[src/rtl/mini_project_queue_pkg.sv]
// Shared definitions for the queue monitor: widths, capacity, sensor FSM
// state encoding and the waiting-time table generator.
package mini_project_queue_pkg;

   localparam int CNT_W     = 3;
   localparam int WT_W      = 5;
   localparam int SERVICE_T = 3;
   localparam int TC_W      = 2;
   localparam int CAPACITY  = (2 ** CNT_W) - 1;
   localparam int ROM_IDX_W = TC_W + CNT_W;
   localparam int ROM_DEPTH = 2 ** ROM_IDX_W;

   typedef enum logic [1:0] {
      IDLE      = 2'd0,
      PULSE     = 2'd1,
      WAIT_HIGH = 2'd2
   } sensor_state_e;

   // Packed waiting-time table indexed by {Tcount, Pcount}; entry idx sits at
   // bits [idx*WT_W +: WT_W]. No tellers means no meaningful estimate, so 0.
   function automatic logic [ROM_DEPTH*WT_W-1:0] wait_rom_init();
      logic [ROM_DEPTH*WT_W-1:0] tbl;
      int tellers;
      int people;
      int entry;
      tbl = '0;
      for (int idx = 0; idx < ROM_DEPTH; idx++) begin
         tellers = idx >> CNT_W;
         people  = idx % (2 ** CNT_W);
         entry   = (tellers == 0) ? 0 : (SERVICE_T * people) / tellers;
         tbl[idx*WT_W +: WT_W] = entry[WT_W-1:0];
      end
      return tbl;
   endfunction

endpackage

[src/rtl/mini_project_queue_sensor_edge_fsm.sv]
// Falling-edge pulse generator for one active-low presence sensor.
// One single-cycle pulse is produced per 1->0 transition. After reset the
// FSM stays disarmed until it has seen a valid high level, so a sensor held
// low across reset release cannot produce a spurious pulse.
module queue_sensor_edge_fsm
   import mini_project_queue_pkg::*;
(
   input  logic clk,
   input  logic reset,
   input  logic sensor_i,
   input  logic sensor_vld_i,
   output logic pulse_o
);

   sensor_state_e state_q, state_d;
   logic          armed_q;

   // State register.
   always_ff @(posedge clk or posedge reset) begin
      if (reset) state_q <= IDLE;
      else       state_q <= state_d;
   end

   // Arm once a trustworthy high level has been observed.
   always_ff @(posedge clk or posedge reset) begin
      if (reset)                         armed_q <= 1'b0;
      else if (sensor_vld_i && sensor_i) armed_q <= 1'b1;
   end

   // Next-state and pulse decode.
   always_comb begin
      state_d = state_q;
      pulse_o = 1'b0;
      case (state_q)
         IDLE: begin
            if (!sensor_i && armed_q) state_d = PULSE;
         end
         PULSE: begin
            pulse_o = 1'b1;
            state_d = sensor_i ? IDLE : WAIT_HIGH;
         end
         WAIT_HIGH: begin
            if (sensor_i) state_d = IDLE;
         end
         default: state_d = IDLE;
      endcase
   end

endmodule

[src/rtl/mini_project_queue.sv]
// Single-lane queue monitor: entry/exit sensor edge detection, saturating
// occupancy counter with empty/full/hold flags, and a registered
// waiting-time lookup indexed by {Tcount, Pcount}.
// Optional: define MINI_PROJECT_QUEUE_SENSOR_SYNC_EN to put a 2-flop
// synchronizer (reset to 1) in front of each sensor FSM.
module mini_project_queue
   import mini_project_queue_pkg::*;
(
   input  logic            clk,
   input  logic            reset,
   input  logic            inx,
   input  logic            iny,
   input  logic [TC_W-1:0] Tcount,
   output logic [CNT_W-1:0] Pcount,
   output logic            empty_flag,
   output logic            full_flag,
   output logic            Hold,
   output logic [WT_W-1:0] Wtime
);

   localparam logic [CNT_W-1:0]          CAP_CNT  = CNT_W'(CAPACITY);
   localparam logic [ROM_DEPTH*WT_W-1:0] WAIT_ROM = wait_rom_init();

   logic            inx_s, iny_s, sens_vld;
   logic            pci, pco;
   logic [CNT_W-1:0] pcount_q, pcount_d;
   logic            hold_q, hold_d;
   logic [WT_W-1:0] wtime_q;
   logic [ROM_IDX_W-1:0] rom_idx;

`ifdef MINI_PROJECT_QUEUE_SENSOR_SYNC_EN
   logic [1:0] x_sync_q, y_sync_q, vld_sync_q;

   // Two-flop synchronizers; the valid pipe marks when real samples arrive.
   always_ff @(posedge clk or posedge reset) begin
      if (reset) begin
         x_sync_q   <= 2'b11;
         y_sync_q   <= 2'b11;
         vld_sync_q <= 2'b00;
      end else begin
         x_sync_q   <= {x_sync_q[0], inx};
         y_sync_q   <= {y_sync_q[0], iny};
         vld_sync_q <= {vld_sync_q[0], 1'b1};
      end
   end

   assign inx_s    = x_sync_q[1];
   assign iny_s    = y_sync_q[1];
   assign sens_vld = vld_sync_q[1];
`else
   assign inx_s    = inx;
   assign iny_s    = iny;
   assign sens_vld = 1'b1;
`endif

   queue_sensor_edge_fsm u_entry_fsm (
      .clk          (clk),
      .reset        (reset),
      .sensor_i     (inx_s),
      .sensor_vld_i (sens_vld),
      .pulse_o      (pci)
   );

   queue_sensor_edge_fsm u_exit_fsm (
      .clk          (clk),
      .reset        (reset),
      .sensor_i     (iny_s),
      .sensor_vld_i (sens_vld),
      .pulse_o      (pco)
   );

   // Saturating occupancy update; simultaneous entry and exit cancel out.
   always_comb begin
      pcount_d = pcount_q;
      hold_d   = hold_q;
      case ({pci, pco})
         2'b10: begin
            if (pcount_q != CAP_CNT) begin
               pcount_d = pcount_q + 1'b1;
               hold_d   = 1'b0;
            end else begin
               hold_d   = 1'b1;
            end
         end
         2'b01: begin
            if (pcount_q != '0) begin
               pcount_d = pcount_q - 1'b1;
               hold_d   = 1'b0;
            end else begin
               hold_d   = 1'b1;
            end
         end
         default: begin
            pcount_d = pcount_q;
            hold_d   = hold_q;
         end
      endcase
   end

   // Occupancy and hold registers.
   always_ff @(posedge clk or posedge reset) begin
      if (reset) begin
         pcount_q <= '0;
         hold_q   <= 1'b0;
      end else begin
         pcount_q <= pcount_d;
         hold_q   <= hold_d;
      end
   end

   assign rom_idx = {Tcount, pcount_q};

   // Registered waiting-time lookup from the current occupancy and tellers.
   always_ff @(posedge clk or posedge reset) begin
      if (reset) wtime_q <= '0;
      else       wtime_q <= WAIT_ROM[rom_idx*WT_W +: WT_W];
   end

   assign Pcount     = pcount_q;
   assign Hold       = hold_q;
   assign empty_flag = (pcount_q == '0);
   assign full_flag  = (pcount_q == CAP_CNT);
   // An empty queue never reports a wait, even while the lookup catches up.
   assign Wtime      = empty_flag ? '0 : wtime_q;

endmodule

[config.mk]
export PLATFORM = asap7
export DESIGN_NAME = mini_project_queue
export DESIGN_NICKNAME = d
export VERILOG_FILES = /design/src/rtl/mini_project_queue_pkg.sv /design/src/rtl/mini_project_queue_sensor_edge_fsm.sv /design/src/rtl/mini_project_queue.sv
export SDC_FILE = /design/constraint.sdc
export NUM_CORES = 1
export LEC_CHECK = 0
export ABC_AREA = 1
export ABC_CLOCK_PERIOD_IN_PS = 490
export BUFFER_PORTS_ARGS = -buffer_cell BUFx2_ASAP7_75t_R
export CORE_MARGIN = 2
export CORE_UTILIZATION = 60
export CORNER = TC
export CTS_CLUSTER_DIAMETER = 15
export DETAILED_ROUTE_END_ITERATION = 10
export GPL_TIMING_DRIVEN = 0
export PLACE_DENSITY = 0.86
export SLEW_MARGIN = 40
export SYNTH_ARGS = -nofsm -noshare
export SYNTH_HDL_FRONTEND = slang
export SYNTH_SLANG_ARGS = --single-unit
[constraint.sdc]
# times in ps, capacitances in fF
create_clock -name clk -period 490 [get_ports clk]
set_clock_uncertainty 20 [all_clocks]
set_input_delay 24.5 -clock clk [delete_from_list [all_inputs] [get_ports clk]]
set_output_delay 24.5 -clock clk [all_outputs]
set_load 1 [all_outputs]
==> flow_summary.yaml, run 1 <==
outcome:
  status: "complete, no violations"
timing:
  period_needed_ps: 290
  finalHoldViolCount: 0
  finalSetupViolCount: 0
  tns_ps: 0
  rsz0062_at_grt: "false"
  holdWs_ps: 3.18
  drv_slew: 0
  clock.fmax_ghz: 3.45
  worst_slew_pin_slew_ps: 125
  slew_headroom_pct: 61.1
  period_share_pct: 59.1
synth:
  synthCells: 93
  syn_area_um2: 13.6
  ys_types: 23
  synth-seq-cells: 15
  seq_area_frac_synth_pct: 41.8
  syn_avg_cell_area_um2: 0.146
  yosysWarnings: 1
floorplan:
  row_count: 17
  die_w_um: 8.76
  initial_core_util_pct: 63.2
  io_pins: 17
  die_y_um: 8.76
  dieArea_um2: 76.8
  core_area_um2: 21.6
global_route:
  grt_overflow: 0
  grt_max_degree: 16
  track_usage_pct: 3.67
  grt_pass1_vias: 814
  grt_pass1_wl_um: 357
route:
  drtAntennaViolNets: 0
  first_pass_iters: 2
  wl_per_cell_um: 1.26
  drt-initial-drc-count: 4
  via_per_inst: 4.92
  via_count: 827
  drcViolationCount: 0
  wl_um: 211
placed_design:
  place.gp.congestion: 0.520
  dp.cells: 157
  port_buffers: 16
  dp_hpwl_um: 179
cts:
  cts_tree: "done"
  cts-resized-gates: 0
  ctsHoldBuffers: 7
  cts_root_buffer: "BUFx2"
  cts.sink_count: 15
  postCtsSetupBuffers: 0
  cts_buffers: 3
  cts_buffer_depth: 2
  clk_latency_ps: 43
  htree_levels: 1
  path_clk_slew_ps: 26
setup_path:
  slowest_stage: "DFFASRHQNx1"
  required_ps: 446
  crit_chain: "NAND3x1 -> INVx2 -> NOR2x1 -> BUFx2"
  r2r-start: "Pcount[2]"
  worstPathArrival_ps: 245
  crit_fanout: 6
  r2r_cells: 5
  rr_endpoint: "Pcount[2]"
  endpoint_kind: "primary output"
  startpoint_type: "register"
  worstSetupPathType: "register to primary output"
  cpPeakStageDelay_ps: 95
  r2r_slack_ps: 249
pwr:
  p_total_w: 0.000184
  power.leakage_nw: 11.4
  p_seq_share_pct: 31.0
  ir_drop_uv: 4650
  clkPwrFrac_pct: 10.5
  p_int_w: 0.000105
  comb_power_share_pct: 58.5
  p_per_area_nw_per_um2: 10700
  p_sw_w: 0.0000792
  netSwitchingFraction_pct: 43.0
cells_and_area:
  drive_above_1_share_pct: 40.3
  regArea_um2: 5.69
  n_fill_cell: 93
  mostFrequentLayoutCells: "27 x BUFx2, 15 x DFFASRHQNx1, 15 x TIEHIx1, 13 x INVx1, 12 x NOR2x1"
  antenna_cells: 0
  stdcell_count: 168
  fin_nets: 141
  area_growth_pct: 26.2
  multi_input_area_um2: 6.27
  final_common_cell: "BUFx2"
min_path:
  hold_path_class: "input port to async pin"
flow_run:
  maxCapViolCount: 0
worst max-delay path: cells and delay by family (launching register included):
kind,cells,cell delay [ps]
AND/OR/NAND/NOR,2,58
buffers and inverters,2,48
flip-flops,1,95
worst max path at each step:
stage | startpoint | end | slack [ps] | depth (start not counted)
after global placement | Pcount[2] | Pcount[0] | 250 | 4
after global routing | Pcount[2] | Wtime[0] | 188 | 4
after floorplan | Pcount[2] | Pcount[2] | 260 | 5
after detailed placement | u_entry_fsm.state_q[1] | Pcount[2] | 248 | 7
final | Pcount[2] | Wtime[0] | 200 | 4
after CTS | Pcount[2] | Wtime[0] | 199 | 4
kinds of logic (layout without fill, tap and decap cells):
logic type	after synthesis	count (layout)	share of synthesized area [%]
simple gates	35	35	28.6
buf+inv	22	49	11.9
compound gates	16	16	12.5
flops	15	15	41.8
xor+xnor	4	4	4.93
other cells	1	15	0.321
Yosys cell counts:
master	instances	area, µm²
INVx1	13	0.569
OA21x2	2	0.204
BUFx12f	2	0.525
INVx2	5	0.292
AND2x2	1	0.0875
AO22x1	1	0.131
INVx8	1	0.146
OAI21x1	6	0.700
AOI21x1	2	0.233
XOR2x1	1	0.175
AO21x1	5	0.437
NAND2x2	6	0.875
AND4x2	1	0.117
INVx4	1	0.0875
TIEHIx1	1	0.0437
NAND3x1	1	0.160
DFFASRHQNx1	15	5.69
NOR2x2	6	0.875
NAND2x1	6	0.525
AND4x1	2	0.204
XOR2x2	2	0.321
NOR2x1	12	1.05
XNOR2x1	1	0.175
power by group through the flow:
stage / Clock, W / Sequential, W / Combinational [W]
after floorplan: 0 / 0.0000575 / 0.0000875
after global placement: 0 / 0.0000580 / 0.000107
after detailed placement: 0 / 0.0000581 / 0.000108
after CTS: 0.0000197 / 0.0000571 / 0.000109
after global routing: 0.0000210 / 0.0000577 / 0.000113
final: 0.0000193 / 0.0000571 / 0.000108
layout make-up:
class                           count  area share (%)
Sequential cell                    15            33.1
Clock buffer                        4            1.70
Multi-Input combinational cell     55            36.5
Tie cell                           15            3.82
Inverter                           20            6.36
Timing Repair Buffer               23            9.75
Tap cell                           34            5.77
Buffer                              2            3.05
layer usage:
metal / global-route usage [%] / up-vias / wire (µm)
M6: 0 / 0 / 0
M4: 2.01 / 12 / 24
M3: 7.36 / 44 / 105
M2: 6.81 / 427 / 71
M7: 0 / - / 0
M5: 1.82 / 0 / 9
M1: - / 344 / -
registers in the layout, indices dropped and copies added (netlist names):
name	count
u_exit_fsm.armed_q	1
u_entry_fsm.armed_q	1
u_exit_fsm.state_q	2
Hold	1
Pcount	3
wtime_q	5
u_entry_fsm.state_q	2
stage by stage:
step | cell area [µm²] | util [%] | worst slack [ps]
after global routing | 17.2 | 79.7 | 188
after detailed placement | 16.4 | 76.0 | 248
after CTS | 17.2 | 79.7 | 199
final | 17.2 | 79.7 | 200
after floorplan | 14.2 | - | 260
after global placement | 16.4 | 76.0 | 250
(Power assumes the default switching activity.)
==> run 2, diff against run 1 <==
Settings changed: ABC_CLOCK_PERIOD_IN_PS 490 to 270, CORE_UTILIZATION 60 to 55, PLACE_DENSITY 0.86 to 0.8.
Clock period 490 ps to 270 ps, I/O delays scaled along.
==> run 2 against run 1 <==
Compared with the run above: worst setup slack lost 190 ps; largest cell class unchanged; via count grew 5.0%; global-route usage is 0.16 points lower; cell area is 3.0% higher; flip-flop and latch count stayed put; combinational power grew 94%; wire length up 4.3%; critical path depth up 1; non-clock buffer count is 5 higher.
==> flow_summary.yaml, run 2 (synthesis results as in run 1) <==
outcome:
  status: "complete, no violations"
cts:
  clk_latency_ps: 43
  path_clk_slew_ps: 26
  htree_levels: 1
  cts_root_buffer: "BUFx2"
  cts.sink_count: 15
  cts_buffer_depth: 2
  cts_tree: "done"
  cts_buffers: 3
timing:
  holdWs_ps: 4.28
  clock.fmax_ghz: 3.90
  period_needed_ps: 256
  rsz0062_at_grt: "false"
  worst_slew_pin_slew_ps: 124
  tns_ps: 0
  drv_slew: 0
  fin_ws_ps: 13.7
  finalSetupViolCount: 0
  slew_headroom_pct: 61.1
  finalHoldViolCount: 0
  period_share_pct: 94.9
route:
  wl_per_cell_um: 1.27
  via_per_inst: 5.02
  first_pass_iters: 2
  via_count: 868
  drcViolationCount: 0
  drtAntennaViolNets: 0
  wl_um: 220
  drt-initial-drc-count: 4
pwr:
  clkPwrFrac_pct: 10.2
  p_sw_w: 0.000149
  p_seq_share_pct: 28.9
  netSwitchingFraction_pct: 43.2
  p_per_area_nw_per_um2: 19500
  comb_power_share_pct: 60.9
  power.leakage_nw: 11.9
  p_int_w: 0.000196
  ir_drop_uv: 8850
cells_and_area:
  fin_nets: 146
  stdcell_count: 173
  drive_above_1_share_pct: 43.2
  final_common_cell: "BUFx2"
  largest_reg_flops: 5
  antenna_cells: 0
  top_register: "wtime_q"
  area_growth_pct: 30.0
  mostFrequentLayoutCells: "31 x BUFx2, 15 x DFFASRHQNx1, 15 x TIEHIx1, 13 x INVx1, 12 x NOR2x1"
  postLayoutCoreUtil_pct: 78.5
global_route:
  grt_pass1_wl_um: 362
  grt_max_degree: 16
  track_usage_pct: 3.51
  grt_pass1_vias: 890
  grt_overflow: 0
placed_design:
  dp_hpwl_um: 175
  dp.cells: 157
  port_buffers: 16
  place.gp.congestion: 0.503
  dp_slack_ps: 28.7
setup_path:
  endpoint_kind: "primary output"
  cp_top_family: "flip-flops"
  crit_fanout: 9
  crit_chain: "BUFx12f -> NAND3x2 -> INVx2 -> NOR2x1 -> BUFx2"
  worstPathArrival_ps: 223
  cp_num_buf_inv: 3
  required_ps: 237
  startpoint_type: "register"
  worstSetupPathType: "register to primary output"
  slowest_stage: "DFFASRHQNx1"
  cpPeakStageDelay_ps: 71
flow_run:
  maxCapViolCount: 0
floorplan:
  initial_core_util_pct: 60.4
  io_pins: 17
  die_w_um: 8.98
  dieArea_um2: 80.6
  core_area_um2: 22.6
  row_count: 17
  die_y_um: 8.98
min_path:
  hold_path_class: "input port to register"
run 2: cell count changes in the layout (fill, tap and decap cells not counted), sizes merged:
cell / before / now
BUF: 29 / 34
run 2: final timing paths:
path | from | end | slack, ps | cells past startpoint
setup / recovery | Pcount[1] | Wtime[3] | 14 | 5
hold / removal | iny | u_exit_fsm.armed_q | 4 | 5
setup reg to reg | u_entry_fsm.state_q[1] | Pcount[2] | 29 | 7
hold reg to reg | u_exit_fsm.armed_q | u_exit_fsm.armed_q | 36 | 1
max in group asynchronous | reset | Hold | 194 | 4
min in group asynchronous | reset | u_exit_fsm.state_q[1] | 10 | 4
run 2: per-layer routing:
layer  wire, µm  up-vias  share of wire (%)  track usage, %
M1            -      351                  -               -
M2           82      481                 37            6.63
M3          111       27                 50            7.35
M4           21        9                9.5            2.12
M5            5        0                2.3           0.994
M6            0        0                  0               0
M7            0        -                  0               0
run 2: per-stage QoR:
step	total power (W)	area [µm²]
6_report	0.000345	17.7
5_1_grt	0.000358	17.7
4_1_cts	0.000342	17.6
3_5_place_dp	0.000301	16.4
3_3_place_gp	0.000299	16.4
2_1_floorplan	0.000263	14.2
run 2: timing repair:
item | in CTS | in global routing
hold buffers | 11 | 0
setup buffers | 1 | 0
endpoints found under the setup margin | 5 | 5
pin swaps | 0 | 0
endpoints found under the hold margin | 26 | 0
gates cloned | 0 | 0
gates resized for setup | 0 | 1
run 2: power by group through the flow:
stage	logic (W)	registers [W]	clock network, W
after floorplan	0.000159	0.000104	0
after global placement	0.000194	0.000105	0
after detailed placement	0.000196	0.000105	0
after CTS	0.000208	0.0000983	0.0000354
after global routing	0.000220	0.000101	0.0000375
final	0.000210	0.0000997	0.0000351
run 2: worst register-to-register path, delay by kind of cell, from the launching register on:
| kind | cells | stage delay (ps) |
|---|---|---|
| AO/OA/AOI/OAI | 1 | 18 |
| flip-flops | 1 | 83 |
| buffers and inverters | 1 | 20 |
| AND/OR/NAND/NOR | 5 | 84 |
run 2: area by class of cell:
cell class | instances | area [µm²]
Timing Repair Buffer | 28 | 2.06
Tie cell | 15 | 0.656
Tap cell | 34 | 0.991
Clock buffer | 4 | 0.292
Fill cell | 124 | 4.86
Buffer | 2 | 0.525
Inverter | 20 | 1.09
Multi-Input combinational cell | 55 | 6.40
Sequential cell | 15 | 5.69
==> run 3, diff against run 2 <==
Settings changed: ABC_CLOCK_PERIOD_IN_PS 270 to 305, CORE_UTILIZATION 55 to 60, PLACE_DENSITY 0.8 to 0.86.
Clock period 270 ps to 305 ps, I/O delays scaled along.
==> run 3 against run 2 <==
Compared with the run above: global-route usage up 0.28 points; first-iteration DRC count up 50%; non-clock buffer count down 1; clock-buffer cell count unchanged; sequential power down 8.2%; utilization up 2.6 points; critical path depth down 1; critical endpoint is now Wtime[0]; largest cell class unchanged.
==> flow_summary.yaml, run 3 (synthesis results as in run 1) <==
placed_design:
  port_buffers: 16
  dp_slack_ps: 63.4
  place.gp.congestion: 0.520
  placed_cell_area_um2: 16.4
  dp_hpwl_um: 179
timing:
  period_needed_ps: 280
  period_share_pct: 91.9
  slew_headroom_pct: 61.7
  finalSetupViolCount: 0
  fin_ws_ps: 24.7
  worst_slew_pin_slew_ps: 123
  rsz0062_at_grt: "false"
  clock.fmax_ghz: 3.57
  tns_ps: 0
  holdWs_ps: 4.67
  drv_slew: 0
  finalHoldViolCount: 0
cells_and_area:
  fin_nets: 145
  antenna_cells: 0
  stdcell_area_um2: 17.5
  top_register: "wtime_q"
  area_growth_pct: 28.4
  mostFrequentLayoutCells: "31 x BUFx2, 15 x DFFASRHQNx1, 15 x TIEHIx1, 13 x INVx1, 12 x NOR2x1"
  final_common_cell: "BUFx2"
  largest_reg_flops: 5
  drive_above_1_share_pct: 42.0
floorplan:
  core_area_um2: 21.6
  die_y_um: 8.76
  dieArea_um2: 76.8
  die_w_um: 8.76
  initial_core_util_pct: 63.2
  io_pins: 17
  row_count: 17
min_path:
  hold_end: "u_exit_fsm.armed_q"
  hold_depth: 5
  hp-start: "iny"
  hold_path_class: "input port to register"
setup_path:
  r2r-start: "u_entry_fsm.state_q[1]"
  cpPeakStageDelay_ps: 94
  required_ps: 270
  worstSetupPathType: "register to primary output"
  crit_fanout: 6
  worstPathArrival_ps: 245
  endpoint_kind: "primary output"
  crit_chain: "NAND3x1 -> INVx2 -> NOR2x1 -> BUFx2"
  r2r_slack_ps: 65
  rr_endpoint: "Pcount[2]"
  startpoint_type: "register"
  slowest_stage: "DFFASRHQNx1"
  r2r_cells: 7
  cp-startpoint: "Pcount[2]"
pwr:
  netSwitchingFraction_pct: 42.9
  power.leakage_nw: 11.7
  p_int_w: 0.000170
  p_sw_w: 0.000128
  clkPwrFrac_pct: 10.5
  p_seq_share_pct: 30.7
  p_per_area_nw_per_um2: 17100
  ir_drop_uv: 7690
  p_total_w: 0.000298
  comb_power_share_pct: 58.8
global_route:
  track_usage_pct: 3.79
  gr-usage-m3_pct: 7.68
  m4_usage_pct: 2.01
  grt_overflow: 0
  grt_max_degree: 16
  grt_use_m2_pct: 7.00
  grt_pass1_vias: 829
  grt_busiest_layer: "M3"
  grt_pass1_wl_um: 369
route:
  wl_m2_um: 79
  drt-initial-drc-count: 6
  first_pass_iters: 2
  drtAntennaViolNets: 0
  route.m3.wl_um: 107
  wl_per_cell_um: 1.25
  drcViolationCount: 0
  via_per_inst: 4.87
  wl_um: 215
  via_count: 838
  m4WireLength_um: 19
cts:
  postCtsSetupBuffers: 0
  path_clk_slew_ps: 26
  cts-resized-gates: 0
  htree_levels: 1
  cts_tree: "done"
  cts_root_buffer: "BUFx2"
  cts.sink_count: 15
  clk_latency_ps: 43
  cts_buffers: 3
  cts_buffer_depth: 2
flow_run:
  maxCapViolCount: 0
outcome:
  status: "complete, no violations"
==> run 3: cell types whose count changed in the layout (fill, tap and decap cells not counted) <==
cell	before	now
NAND3x2	1	0
BUFx3	1	0
NAND3x1	0	1
==> run 3: area by class of cell <==
class | count | area, µm²
Multi-Input combinational cell | 55 | 6.27
Tie cell | 15 | 0.656
Clock buffer | 4 | 0.292
Inverter | 20 | 1.09
Timing Repair Buffer | 27 | 1.97
Buffer | 2 | 0.525
Fill cell | 89 | 4.08
Tap cell | 34 | 0.991
Sequential cell | 15 | 5.69
==> run 3: worst max-delay path, delay by kind of cell (launching register included) <==
family                 cells  cell delay, ps
buffers and inverters      2              48
flip-flops                 1              94
AND/OR/NAND/NOR            2              58
==> run 3: metrics by stage <==
stage	util, %	cells
after floorplan	-	107
after global placement	76.0	157
after detailed placement	76.0	157
after CTS	81.1	172
after global routing	81.1	172
final	81.1	172
==> run 3: metal layers <==
layer  vias up  share of wire, %
M2         445                37
M7           -                 0
M1         352                 -
M4          12               8.8
M6           0                 0
M5           0               4.2
M3          29                50
==> run 3: repair_timing <==
action | 4_1_cts | 5_1_grt
endpoints found under the setup margin | 0 | 0
hold buffers | 11 | 0
hold endpoints to repair | 26 | 0
==> run 3: how the worst max path moves through the flow <==
stage / cells after the start / slack [ps] / endpoint
2_1_floorplan: 5 / 75 / Pcount[2]
3_3_place_gp: 4 / 65 / Pcount[0]
3_5_place_dp: 7 / 63 / Pcount[2]
4_1_cts: 4 / 23 / Wtime[0]
5_1_grt: 4 / 12 / Wtime[0]
6_report: 4 / 25 / Wtime[0]
==> run 3: power groups by stage <==
stage	registers, W	clock network, W	logic [W]
2_1_floorplan	0.0000923	0	0.000141
3_3_place_gp	0.0000931	0	0.000171
3_5_place_dp	0.0000933	0	0.000174
4_1_cts	0.0000918	0.0000317	0.000178
5_1_grt	0.0000927	0.0000341	0.000185
6_report	0.0000915	0.0000315	0.000175
